[config.mk]
export PLATFORM = ihp-sg13g2
export DESIGN_NAME = captura_producto
export DESIGN_NICKNAME = d
export VERILOG_FILES = /design/src/rtl/captura_producto.sv
export SDC_FILE = /design/constraint.sdc
export NUM_CORES = 1
export LEC_CHECK = 0
export ABC_AREA = 1
export BUFFER_PORTS_ARGS = -buffer_cell sg13g2_buf_4
export CAP_MARGIN = 10
export CORE_MARGIN = 18
export CORE_UTILIZATION = 55
export DETAILED_ROUTE_END_ITERATION = 10
export PLACE_DENSITY = 0.74
export SLEW_MARGIN = 30
export SYNTH_ARGS = -nofsm -noshare
export SYNTH_HDL_FRONTEND = slang
export SYNTH_SLANG_ARGS = --single-unit
[constraint.sdc]
create_clock -name clk -period 3.35 [get_ports clk]
set_clock_uncertainty 0.1 [all_clocks]
set_input_delay 0 -clock clk [delete_from_list [all_inputs] [get_ports clk]]
set_output_delay 0 -clock clk [all_outputs]
set_load 0.005 [all_outputs]
[src/rtl/captura_producto.sv]
// Result-capture stage behind the iterative multiplier: completes the Done_Flag/ack
// handshake, queues each product in a show-ahead FIFO and keeps a running sum.
module captura_producto #(
    parameter int WIDTH     = 64,
    parameter int DEPTH     = 4,
    parameter int ACC_WIDTH = 72
) (
    input  logic                       clk,
    input  logic                       reset,
    input  logic [WIDTH-1:0]           producto,
    input  logic                       Done_Flag,
    output logic                       ack,
    input  logic                       rd_en,
    output logic [WIDTH-1:0]           dato,
    output logic                       vacio,
    output logic                       lleno,
    output logic [$clog2(DEPTH):0]     cuenta,
    input  logic                       clr_suma,
    output logic [ACC_WIDTH-1:0]       suma,
    output logic                       desborde
);

    localparam int PW = $clog2(DEPTH);
    localparam int CW = PW + 1;

    localparam logic [0:0] ESPERA = 1'b0;
    localparam logic [0:0] ACK    = 1'b1;

    logic [0:0]           state_q, state_d;
    logic [WIDTH-1:0]     mem_q [DEPTH];
    logic [PW-1:0]        wr_ptr_q, wr_ptr_d;
    logic [PW-1:0]        rd_ptr_q, rd_ptr_d;
    logic [CW-1:0]        cuenta_q, cuenta_d;
    logic [ACC_WIDTH-1:0] suma_q, suma_d;
    logic                 desborde_q, desborde_d;

    logic                 captura;
    logic                 pop;
    logic [ACC_WIDTH:0]   suma_ext;

    assign vacio = (cuenta_q == '0);
    assign lleno = (cuenta_q == CW'(DEPTH));

    // Push uses the registered full flag, so a same-cycle pop never makes room for it.
    assign captura = (state_q == ESPERA) && Done_Flag && !lleno;
    assign pop     = rd_en && !vacio;

    assign suma_ext = {1'b0, suma_q} + {{(ACC_WIDTH + 1 - WIDTH){1'b0}}, producto};

    always_comb begin
        state_d    = state_q;
        wr_ptr_d   = wr_ptr_q;
        rd_ptr_d   = rd_ptr_q;
        cuenta_d   = cuenta_q;
        suma_d     = suma_q;
        desborde_d = desborde_q;

        case (state_q)
            ESPERA:  if (captura) state_d = ACK;
            ACK:     if (!Done_Flag) state_d = ESPERA;
            default: state_d = ESPERA;
        endcase

        if (captura) wr_ptr_d = wr_ptr_q + PW'(1);
        if (pop)     rd_ptr_d = rd_ptr_q + PW'(1);

        if (captura && !pop)      cuenta_d = cuenta_q + CW'(1);
        else if (!captura && pop) cuenta_d = cuenta_q - CW'(1);

        // A clear coinciding with a capture restarts the sum from this product.
        if (clr_suma) begin
            suma_d     = captura ? {{(ACC_WIDTH - WIDTH){1'b0}}, producto} : '0;
            desborde_d = 1'b0;
        end else if (captura) begin
            suma_d     = suma_ext[ACC_WIDTH-1:0];
            desborde_d = desborde_q | suma_ext[ACC_WIDTH];
        end
    end

    always_ff @(posedge clk) begin
        if (!reset) begin
            state_q    <= ESPERA;
            wr_ptr_q   <= '0;
            rd_ptr_q   <= '0;
            cuenta_q   <= '0;
            suma_q     <= '0;
            desborde_q <= 1'b0;
        end else begin
            state_q    <= state_d;
            wr_ptr_q   <= wr_ptr_d;
            rd_ptr_q   <= rd_ptr_d;
            cuenta_q   <= cuenta_d;
            suma_q     <= suma_d;
            desborde_q <= desborde_d;
        end
    end

    always_ff @(posedge clk) begin
        if (reset && captura) mem_q[wr_ptr_q] <= producto;
    end

    assign ack      = (state_q == ACK);
    assign dato     = vacio ? '0 : mem_q[rd_ptr_q];
    assign cuenta   = cuenta_q;
    assign suma     = suma_q;
    assign desborde = desborde_q;

endmodule
==> results of run 1 <==
kinds of logic (layout without fill, tap and decap cells):
logic type                count (synthesis)  after routing  synth area share
AOI/OAI and AO/OA                       760            760             0.196
xor gates and xnor gates                 58             58            0.0239
buffers and inverters                   414            827            0.0775
DFF                                     339            339             0.471
muxes                                     1              1          0.000514
other                                     1            339          0.000206
and+or+nand+nor                        1010           1010             0.231
cells in the final DEF, fill, tap and decap left out, drive strengths merged, types with 59 or more instances in the layout:
cell         Yosys  layout
inv            263     263
nand2b         143     143
o21ai          392     392
nand2          523     523
nor2           159     159
buf            151     496
dfrbpq         339     339
nand3           86      86
a21oi          362     362
nor2b           59      59
dlygate4sd3      0      68
tiehi            1     339
state kept, by name (all words and copies together) (netlist names), named ones only:
| register | flops |
|---|---|
| ack | 1 |
| cuenta | 3 |
| desborde | 1 |
| mem_q | 256 |
| rd_ptr_q | 2 |
| suma | 72 |
| wr_ptr_q | 2 |
per-layer routing:
metal | track usage | up-vias
Metal1 | - | 9799
Metal2 | 0.290 | 8484
Metal3 | 0.191 | 453
Metal4 | 0.00347 | 4
Metal5 | 0 | -
through the flow:
stage	setup slack [ns]	area (um^2)	setup TNS, ns	power (W)
3_5_place_dp	0.211	41200	0	0.0102
6_report	0.211	44800	0	0.0138
2_1_floorplan	0.701	37700	0	0.00900
5_1_grt	-0.0669	44800	-0.242	0.0144
4_1_cts	0.193	44700	0	0.0138
3_3_place_gp	0.303	41200	0	0.0101
critical path, delay by kind of cell, from the launching register on:
family                 cells  cell delay (ns)
AOI/OAI and AO/OA          2             0.25
buffers and inverters      1             0.10
DFF                        1             0.20
and+or+nand+nor           37             2.38
cells in the mapped netlist:
| cell type | instances |
|---|---|
| nand2b_2 | 2 |
| nand4_1 | 7 |
| nor2_1 | 155 |
| xnor2_1 | 52 |
| and3_2 | 1 |
| o21ai_1 | 392 |
| a21o_1 | 2 |
| nor2b_1 | 57 |
| tiehi | 1 |
| inv_4 | 1 |
| nor3_2 | 1 |
| inv_1 | 249 |
| nor3_1 | 19 |
| xor2_1 | 6 |
| dfrbpq_1 | 339 |
| inv_2 | 13 |
| a21oi_1 | 362 |
| nand2b_1 | 141 |
| mux2_1 | 1 |
| nand3_1 | 86 |
| nand2_1 | 476 |
| a221oi_1 | 3 |
| and2_1 | 11 |
| nand2_2 | 47 |
| nand3b_1 | 1 |
| a22oi_1 | 1 |
| buf_1 | 144 |
| nor2b_2 | 2 |
| buf_8 | 4 |
| buf_16 | 3 |
| nor2_2 | 4 |
cell type report:
class | count | area (um^2) | share of cell area
Sequential cell | 339 | 16600 | 0.371
Multi-Input combinational cell | 1829 | 16000 | 0.356
Timing Repair Buffer | 506 | 5850 | 0.131
Tie cell | 339 | 2460 | 0.0550
Clock buffer | 58 | 2430 | 0.0544
Inverter | 263 | 1460 | 0.0326
power by group:
part	total, W	switching [W]	internal [W]
logic	0.00287	0.00155	0.00132
clock network	0.00353	0.00122	0.00231
registers	0.00736	0.000392	0.00697
repair_timing:
| action | CTS | global route |
|---|---|---|
| setup buffers | 0 | 6 |
| resized for setup | 0 | 7 |
| endpoints found under the hold margin | 328 | 0 |
| hold buffers | 68 | 0 |
| setup endpoints to repair | 0 | 13 |
worst min path at each step:
stage                         start  end  depth (start not counted)
after global routing      Done_Flag  ack                          4
after CTS                 Done_Flag  ack                          4
final                     Done_Flag  ack                          4
after global placement    Done_Flag  ack                          3
after floorplan           Done_Flag  ack                          2
after detailed placement  Done_Flag  ack                          3
==> flow_summary_export.csv, run 1 <==
group,metric,value,unit
floorplanning,io_pins,212,
placed_design,dp_hpwl,61500,um
floorplanning,rows,66,
worst_setup_path,cp.required,3.44,ns
finish,fin_util,0.709,
route,dr_wl_metal3,34100,um
sta,fmax,0.319,GHz
global_routing,grt_antenna_before_repair,0,
sta,drv_slew,0,
worst_setup_path,crit_start,"suma[0]",
worst_setup_path,critPathLaunchType,"flip-flop",
worst_setup_path,crit_top_cell,"nand2_1",
sta,period_share,0.937,
sta,fin_hold_ws,0.145,ns
clock_tree,clockBufferDepth,3,
global_routing,grt_pass1_vias,18765,
placed_design,place_congestion,0.539,
finish,final_cells,3334,
worst_setup_path,cp_slowest_cell,"dfrbpq_2",
global_routing,grt_usage,0.119,
worst_setup_path,rr_endpoint,"suma[61]",
floorplanning,coreArea,63100,um^2
global_routing,grt_pass1_wl,121000,um
sta,setup_violations,0,
synthesis,syn_avg_cell_area,13.7,um^2
worst_setup_path,r2r_slack,0.21,ns
sta,drv_fanout,0,
floorplanning,dieWidth,289,um
floorplanning,dieArea,83700,um^2
synthesis,netlist_area,35300,um^2
worst_setup_path,r2r-start,"suma[0]",
clock_tree,path_clk_slew,0.03,ns
synthesis,ys_warn_count,1,
route,drt-metal2-wl,40100,um
route,wirelength,77200,um
route,wire_per_inst,23.2,um
synthesis,ys_top_cells_by_area,"dfrbpq_1 47%, o21ai_1 10%, nand2_1 9.8%",
sta,post-route-min-period,3.14,ns
finish,area_growth,26.9,%
route,post-route-drc-count,0,
route,drt-pass1-iter-count,5,
clock_tree,cts_tree,"done",
global_routing,grt_max_degree,9,
synthesis,ys_seq_area_frac,0.471,
route,route.metal4.wl,2890,um
global_routing,grt_overflow,0,
power,power_density,308,nW/um^2
route,top_layer,"Metal5",
worst_setup_path,endpoint_kind,"flip-flop",
synthesis,yosysUniqueCellTypes,31,
clock_tree,root_buffer,"buf_8",
synthesis,synth_seq_cells,339,
route,via_per_inst,5.62,
finish,n_fill_cell,3057,
power,peakVddDrop,8.21,mV
route,ant_nets,0,
placed_design,portBuffers,211,
sta,worstMarginPinSlew,0.755,ns
clock_tree,cts_buffers,52,
clock_tree,worstSkewPairLatency,0.33,ns
outcome,status,"complete, no violations",
finish,drive_above_1_share,0.106,
synthesis,synth_top_cell_by_area,"dfrbpq_1",
worst_setup_path,critPathArrivalTime,3.23,ns
power,p_leak,1440,nW
placed_design,dp.cells,3202,
worst_setup_path,path_class,"reg2reg",
clock_tree,clock_sinks,339,
synthesis,synth_cells,2583,
sta,hold_viol,0,
route,num_vias,18740,
synthesis,yosysTopAreaCellShare,0.471,
worst_setup_path,r2r_cells,40,
floorplanning,initial_core_util,0.559,
flow_run,cap_violations,0,
worst_setup_path,cp-endpoint,"suma[61]",
floorplanning,fp.dieH,289,um
min_path,worstHoldPathType,"in2reg",
finish,final_nets,3399,
route,drt-initial-drc-count,1024,
finish,antennaDiodeCount,0,
worst_setup_path,slowest_delay,0.20,ns
worst_setup_path,worst-path-max-fanout,4,
floorplanning,nWellTaps,0,
clock_tree,htreeDepth,3,
sta,slew_headroom,0.699,
Note: power is estimated with default switching activity, not from simulation.
==> run 2, diff against run 1 <==
==> constraint.sdc (replaced) <==
create_clock -name clk -period 3.35 [get_ports clk]
set_clock_uncertainty 0.1 [all_clocks]
set_input_delay 0.67 -clock clk [delete_from_list [all_inputs] [get_ports clk]]
set_output_delay 0.67 -clock clk [all_outputs]
set_load 0.005 [all_outputs]
==> run 2 against run 1 <==
Net effect:
- sequential share of layout area grew 0.38 points
- non-clock buffer count decreased by 2
- die area did not move
- count of clock-buffer cells in the layout unchanged
- clock power is essentially flat
- largest power group unchanged
- combinational power up 1%
- via count decreased by 1.0%
- worst setup slack got worse by 0.14 ns
- worst hold slack better by 0.040 ns
- first-iteration DRC count rose by 3.1%
- register-to-register slack gained 0.02 ns
==> flow_summary_export.csv, run 2 (synthesis gave the netlist of run 1 again) <==
group,metric,value,unit
min_path,holdPathEnd,"mem_q[1][41]",
global_routing,grt_usage,0.117,
power,power.internal,0.0106,W
sta,drv_slew,0,
power,clkPwrFrac,0.256,
worst_setup_path,r2r_cells,36,
finish,regMostFlops,"mem_q",
route,num_vias,18552,
worst_setup_path,cp.required,3.44,ns
clock_tree,htreeDepth,3,
worst_setup_path,worst-path-max-fanout,3,
worst_setup_path,cp_slowest_cell,"o21ai_1",
floorplanning,dieArea,83700,um^2
clock_tree,cts_tree,"done",
clock_tree,path_clk_slew,0.03,ns
sta,grt_setup_unrepaired,"yes",
finish,antennaDiodeCount,0,
finish,final_cells,3332,
floorplanning,nWellTaps,0,
sta,hold_viol,0,
power,comb_power_share,0.211,
sta,slew_headroom,0.694,
finish,mostFrequentLayoutCells,"452 x nand2_1, 392 x o21ai_1, 361 x a21oi_1",
route,wire_per_inst,23.1,um
worst_setup_path,slowest_delay,0.18,ns
floorplanning,initial_core_util,0.559,
global_routing,grt_pass1_wl,119000,um
placed_design,portBuffers,211,
floorplanning,coreArea,63100,um^2
floorplanning,dieWidth,289,um
clock_tree,postCtsHoldBufs,0,
power,power_density,311,nW/um^2
min_path,worstHoldPathType,"reg2reg",
power,p_leak,1450,nW
flow_run,cap_violations,0,
finish,layout_commonest_cell,"nand2_1",
clock_tree,clock_sinks,339,
placed_design,place_congestion,0.511,
finish,n_fill_cell,3080,
route,wirelength,76900,um
global_routing,grt_pass1_vias,18411,
floorplanning,io_pins,212,
clock_tree,cts_buffers,52,
route,post-route-drc-count,0,
worst_setup_path,crit_family,"simple AND/OR/NAND/NOR gates",
sta,fin_hold_ws,0.185,ns
worst_setup_path,endpoint_kind,"flip-flop",
floorplanning,rows,66,
global_routing,grt_overflow,0,
worst_setup_path,r2r_slack,0.23,ns
power,peakVddDrop,9.43,mV
sta,timing.setup.tns,0,ns
worst_setup_path,critPathLaunchType,"input pin",
power,p_switching,0.00317,W
sta,worstMarginPinSlew,0.767,ns
finish,drive_above_1_share,0.116,
sta,setup_ws,0.0680,ns
min_path,hold_start,"mem_q[1][41]",
sta,setup_violations,0,
route,drt-pass1-iter-count,5,
worst_setup_path,crit_top_cell,"nand2_2",
power,p_seq_frac,0.533,
worst_setup_path,path_class,"in2reg",
placed_design,post-place-ws,-0.202,ns
outcome,status,"complete, no violations",
worst_setup_path,crit_buf_inv,3,
route,via_per_inst,5.57,
finish,fin_util,0.702,
route,ant_nets,0,
placed_design,dp_hpwl,61900,um
min_path,min_path_cells,2,
clock_tree,clockBufferDepth,3,
sta,post-route-min-period,3.28,ns
floorplanning,fp.dieH,289,um
clock_tree,worstSkewPairLatency,0.33,ns
placed_design,dp.cells,3261,
global_routing,grt_antenna_before_repair,0,
worst_setup_path,r2r-start,"suma[1]",
route,drt-initial-drc-count,1056,
worst_setup_path,rr_endpoint,"suma[68]",
power,swShare,0.230,
sta,period_share,0.980,
worst_setup_path,critPathArrivalTime,3.37,ns
finish,area_growth,25.6,%
sta,fmax,0.305,GHz
finish,largest_reg_flops,256,
global_routing,grt_max_degree,9,
finish,final_nets,3397,
sta,drv_fanout,0,
clock_tree,root_buffer,"buf_8",
## run 2: changes by cell type in the layout (fill, tap and decap cells not counted), sizes merged
cell and change:
buf +66, dlygate4sd3 -68
## run 2: worst max path at each step
stage	from	endpoint	slack (ns)	cells past startpoint
after detailed placement	producto[0]	suma[57]	-0.20	40
after CTS	producto[0]	suma[57]	0.12	40
final	producto[0]	suma[68]	0.07	37
after global routing	producto[0]	suma[68]	-0.18	37
after global placement	producto[0]	suma[63]	-0.11	41
after floorplan	producto[0]	suma[70]	0.24	36
## run 2: cell type report
| class | count | area [um^2] | area share |
|---|---|---|---|
| multi-input cells | 1829 | 16000 | 0.362 |
| inverters | 263 | 1460 | 0.0330 |
| tie cells | 339 | 2460 | 0.0555 |
| clock buffers | 58 | 2430 | 0.0550 |
| flip-flops and latches | 339 | 16600 | 0.375 |
| repair buffers | 504 | 5300 | 0.120 |
## run 2: power by group through the flow
stage	logic, W	registers, W	clock network (W)
floorplan	0.00173	0.00726	0
global placement	0.00281	0.00737	0
detailed placement	0.00288	0.00740	0
CTS	0.00291	0.00736	0.00354
global route	0.00325	0.00744	0.00369
finish	0.00291	0.00736	0.00353
## run 2: through the flow
stage	instance area (um^2)	power (W)
after floorplan	37700	0.00900
after global placement	41600	0.0102
after detailed placement	41600	0.0103
after CTS	44100	0.0138
after global routing	44300	0.0144
final	44300	0.0138
## run 2: timing repair
item	CTS	global route
endpoints found under the setup margin	0	17
resized for setup	0	32
setup buffers	0	13
## run 2: layer usage
layer	vias to the layer above	wire length [um]	GRT usage
Metal5	-	20	0
Metal4	4	2850	0.00138
Metal3	444	33700	0.188
Metal2	8304	40300	0.287
Metal1	9800	-	-
## run 2: worst min-delay path, cell delays in order (launching register included)
cell      delay, ns
dfrbpq_1       0.17
nand2_1        0.04
o21ai_1        0.04
==> run 3, diff against run 2 <==
- ABC_AREA: 1 -> not set
- PLACE_DENSITY: 0.74 -> 0.73
==> run 3 against run 2 <==
Net effect:
- count of clock-buffer cells in the layout is the same
- critical path depth down 20
- register-to-register slack gained 0.15 ns
- via count is 3.3% lower
==> flow_summary_export.csv, run 3 <==
group,metric,value,unit
floorplanning,coreArea,68900,um^2
clock_tree,worstSkewPairLatency,0.34,ns
worst_setup_path,cp_slowest_cell,"a221oi_1",
synthesis,synth_top_cell_by_area,"dfrbpq_1",
placed_design,place_congestion,0.521,
route,num_vias,17942,
global_routing,grt_antenna_before_repair,0,
sta,drv_fanout,0,
sta,fmax,0.318,GHz
route,wirelength,81700,um
synthesis,ys_seq_area_frac,0.432,
floorplanning,dieWidth,300,um
clock_tree,clock_sinks,339,
worst_setup_path,crit_chain,"buf_4, nand3_1, a221oi_1, a221oi_1, or4_1, a21oi_1, buf_1, nand2_1, nand3_1, nand3_1, or3_1, a221oi_1, nor2_1, a221oi_1, or3_1, and4_1, a21oi_1",
route,via_per_inst,6.17,
placed_design,placed_area,43500,um^2
clock_tree,postCtsHoldBufs,0,
clock_tree,root_buffer,"buf_8",
finish,area_growth,19.5,%
sta,grt_setup_unrepaired,"no",
global_routing,grt_pass1_wl,125000,um
clock_tree,post-cts-setup-buffers,0,
sta,setup_ws,0.205,ns
route,route.metal4.wl,3160,um
synthesis,yosysTopAreaCellShare,0.432,
worst_setup_path,endpoint_kind,"flip-flop",
floorplanning,rows,69,
floorplanning,nWellTaps,0,
finish,fin_util,0.667,
worst_setup_path,crit_buf_inv,2,
synthesis,synth_common_cells,"339 x dfrbpq_1, 274 x o21ai_1, 232 x buf_1, 195 x mux2_1, 187 x nor2_1",
synthesis,synth_seq_cells,339,
placed_design,portBuffers,211,
worst_setup_path,critPathLaunchType,"input pin",
finish,antennaDiodeCount,0,
power,power_density,277,nW/um^2
worst_setup_path,slowest_delay,0.30,ns
floorplanning,dieArea,90300,um^2
clock_tree,htreeDepth,3,
sta,timing.setup.tns,0,ns
sta,slew_headroom,0.746,
route,drt-initial-drc-count,1062,
worst_setup_path,path_class,"in2reg",
sta,post-route-min-period,3.15,ns
sta,period_share,0.939,
floorplanning,io_pins,212,
floorplanning,initial_core_util,0.559,
clock_tree,clockBufferDepth,3,
sta,drv_slew,0,
synthesis,yosysMostFrequentCell,"dfrbpq_1",
clock_tree,cts_buffers,52,
synthesis,yosysUniqueCellTypes,38,
floorplanning,fp.dieH,300,um
finish,mostFrequentLayoutCells,"339 x dfrbpq_1, 339 x tiehi, 274 x o21ai_1",
sta,fin_hold_ws,0.183,ns
min_path,worstHoldPathType,"reg2reg",
placed_design,dp_hpwl,64700,um
sta,setup_violations,0,
power,peakVddDrop,5.64,mV
worst_setup_path,crit_family,"simple AND/OR/NAND/NOR gates",
synthesis,synthFlopType,"dfrbpq_1",
route,drt-metal2-wl,42400,um
power,p_leak,1730,nW
clock_tree,cts_tree,"done",
synthesis,netlist_area,38500,um^2
clock_tree,cts_resized,0,
sta,worstMarginPinSlew,0.638,ns
placed_design,post-place-ws,-0.0608,ns
flow_run,cap_violations,0,
finish,drive_above_1_share,0.104,
synthesis,syn_avg_cell_area,16.4,um^2
sta,hold_viol,0,
route,dr_wl_metal3,36100,um
worst_setup_path,critPathArrivalTime,3.27,ns
synthesis,ys_top_cells_by_area,"dfrbpq_1 43%, mux2_1 9.2%, o21ai_1 6.5%",
global_routing,grt_usage,0.116,
finish,largest_reg_flops,256,
route,post-route-drc-count,0,
global_routing,grt_max_degree,9,
synthesis,synth_cells,2339,
worst_setup_path,cp.required,3.47,ns
route,wire_per_inst,28.1,um
outcome,status,"complete, no violations",
worst_setup_path,crit_top_cell,"a221oi_1",
route,drt-pass1-iter-count,5,
route,ant_nets,0,
finish,regMostFlops,"mem_q",
worst_setup_path,worst-path-max-fanout,8,
global_routing,grt_pass1_vias,17921,
finish,fin_area,46000,um^2
clock_tree,path_clk_slew,0.03,ns
finish,final_nets,2972,
synthesis,ys_warn_count,1,
global_routing,grt_overflow,0,
-- run 3: cell count changes after synthesis, sizes merged, moves of 75 or more --
cell / previous run / this run
and2: 11 / 86
buf: 151 / 282
nand2: 523 / 160
o21ai: 392 / 274
nand2b: 143 / 17
mux2: 1 / 195
inv: 263 / 105
a22oi: 1 / 82
a21oi: 362 / 79
-- run 3: worst min-delay path: stages, from the launching register on --
cell and delay, ns:
dfrbpq_1 0.17, nand2_1 0.03, o21ai_1 0.04
-- run 3: final timing paths --
| check | slack (ns) | end | depth (start not counted) | from |
|---|---|---|---|---|
| setup / recovery | 0.20 | suma[59] | 17 | producto[0] |
| hold / removal | 0.18 | mem_q[1][46] | 2 | mem_q[1][46] |
| setup reg to reg | 0.38 | suma[59] | 16 | suma[0] |
| hold reg to reg | 0.18 | mem_q[1][46] | 2 | mem_q[1][46] |
-- run 3: power breakdown --
group          internal (W)  total, W  switching (W)
registers           0.00660   0.00693       0.000334
logic               0.00128   0.00226       0.000973
clock network       0.00231   0.00354        0.00123
total                0.0102    0.0127        0.00254
-- run 3: kinds of logic (layout without fill, tap and decap cells) --
family	after synthesis	in the layout	synth area share
flops	339	339	0.432
simple gates	731	731	0.163
mux	259	259	0.155
other cells	1	339	0.000189
xor+xnor	106	106	0.0400
buf+inv	387	617	0.0743
compound gates	516	516	0.135
-- run 3: per-layer routing --
layer   up-vias  track usage  part of all wire
Metal1     9195            -                 -
Metal2     8210        0.287              0.52
Metal3      531        0.185              0.44
Metal4        6      0.00440             0.039
Metal5        -            0           0.00067
-- run 3: metrics by stage --
stage | cells | power, W
3_3_place_gp | 2849 | 0.00914
6_report | 2907 | 0.0127
4_1_cts | 2907 | 0.0128
5_1_grt | 2907 | 0.0132
3_5_place_dp | 2849 | 0.00922
2_1_floorplan | 2677 | 0.00844
-- run 3: cell type report --
type,instances,area [um^2]
clock buffer,58,2430
fill,3329,22900
inverter,105,575
multi-input combinational,1612,19000
sequential,339,16600
tie,339,2460
timing repair buffer,454,4890
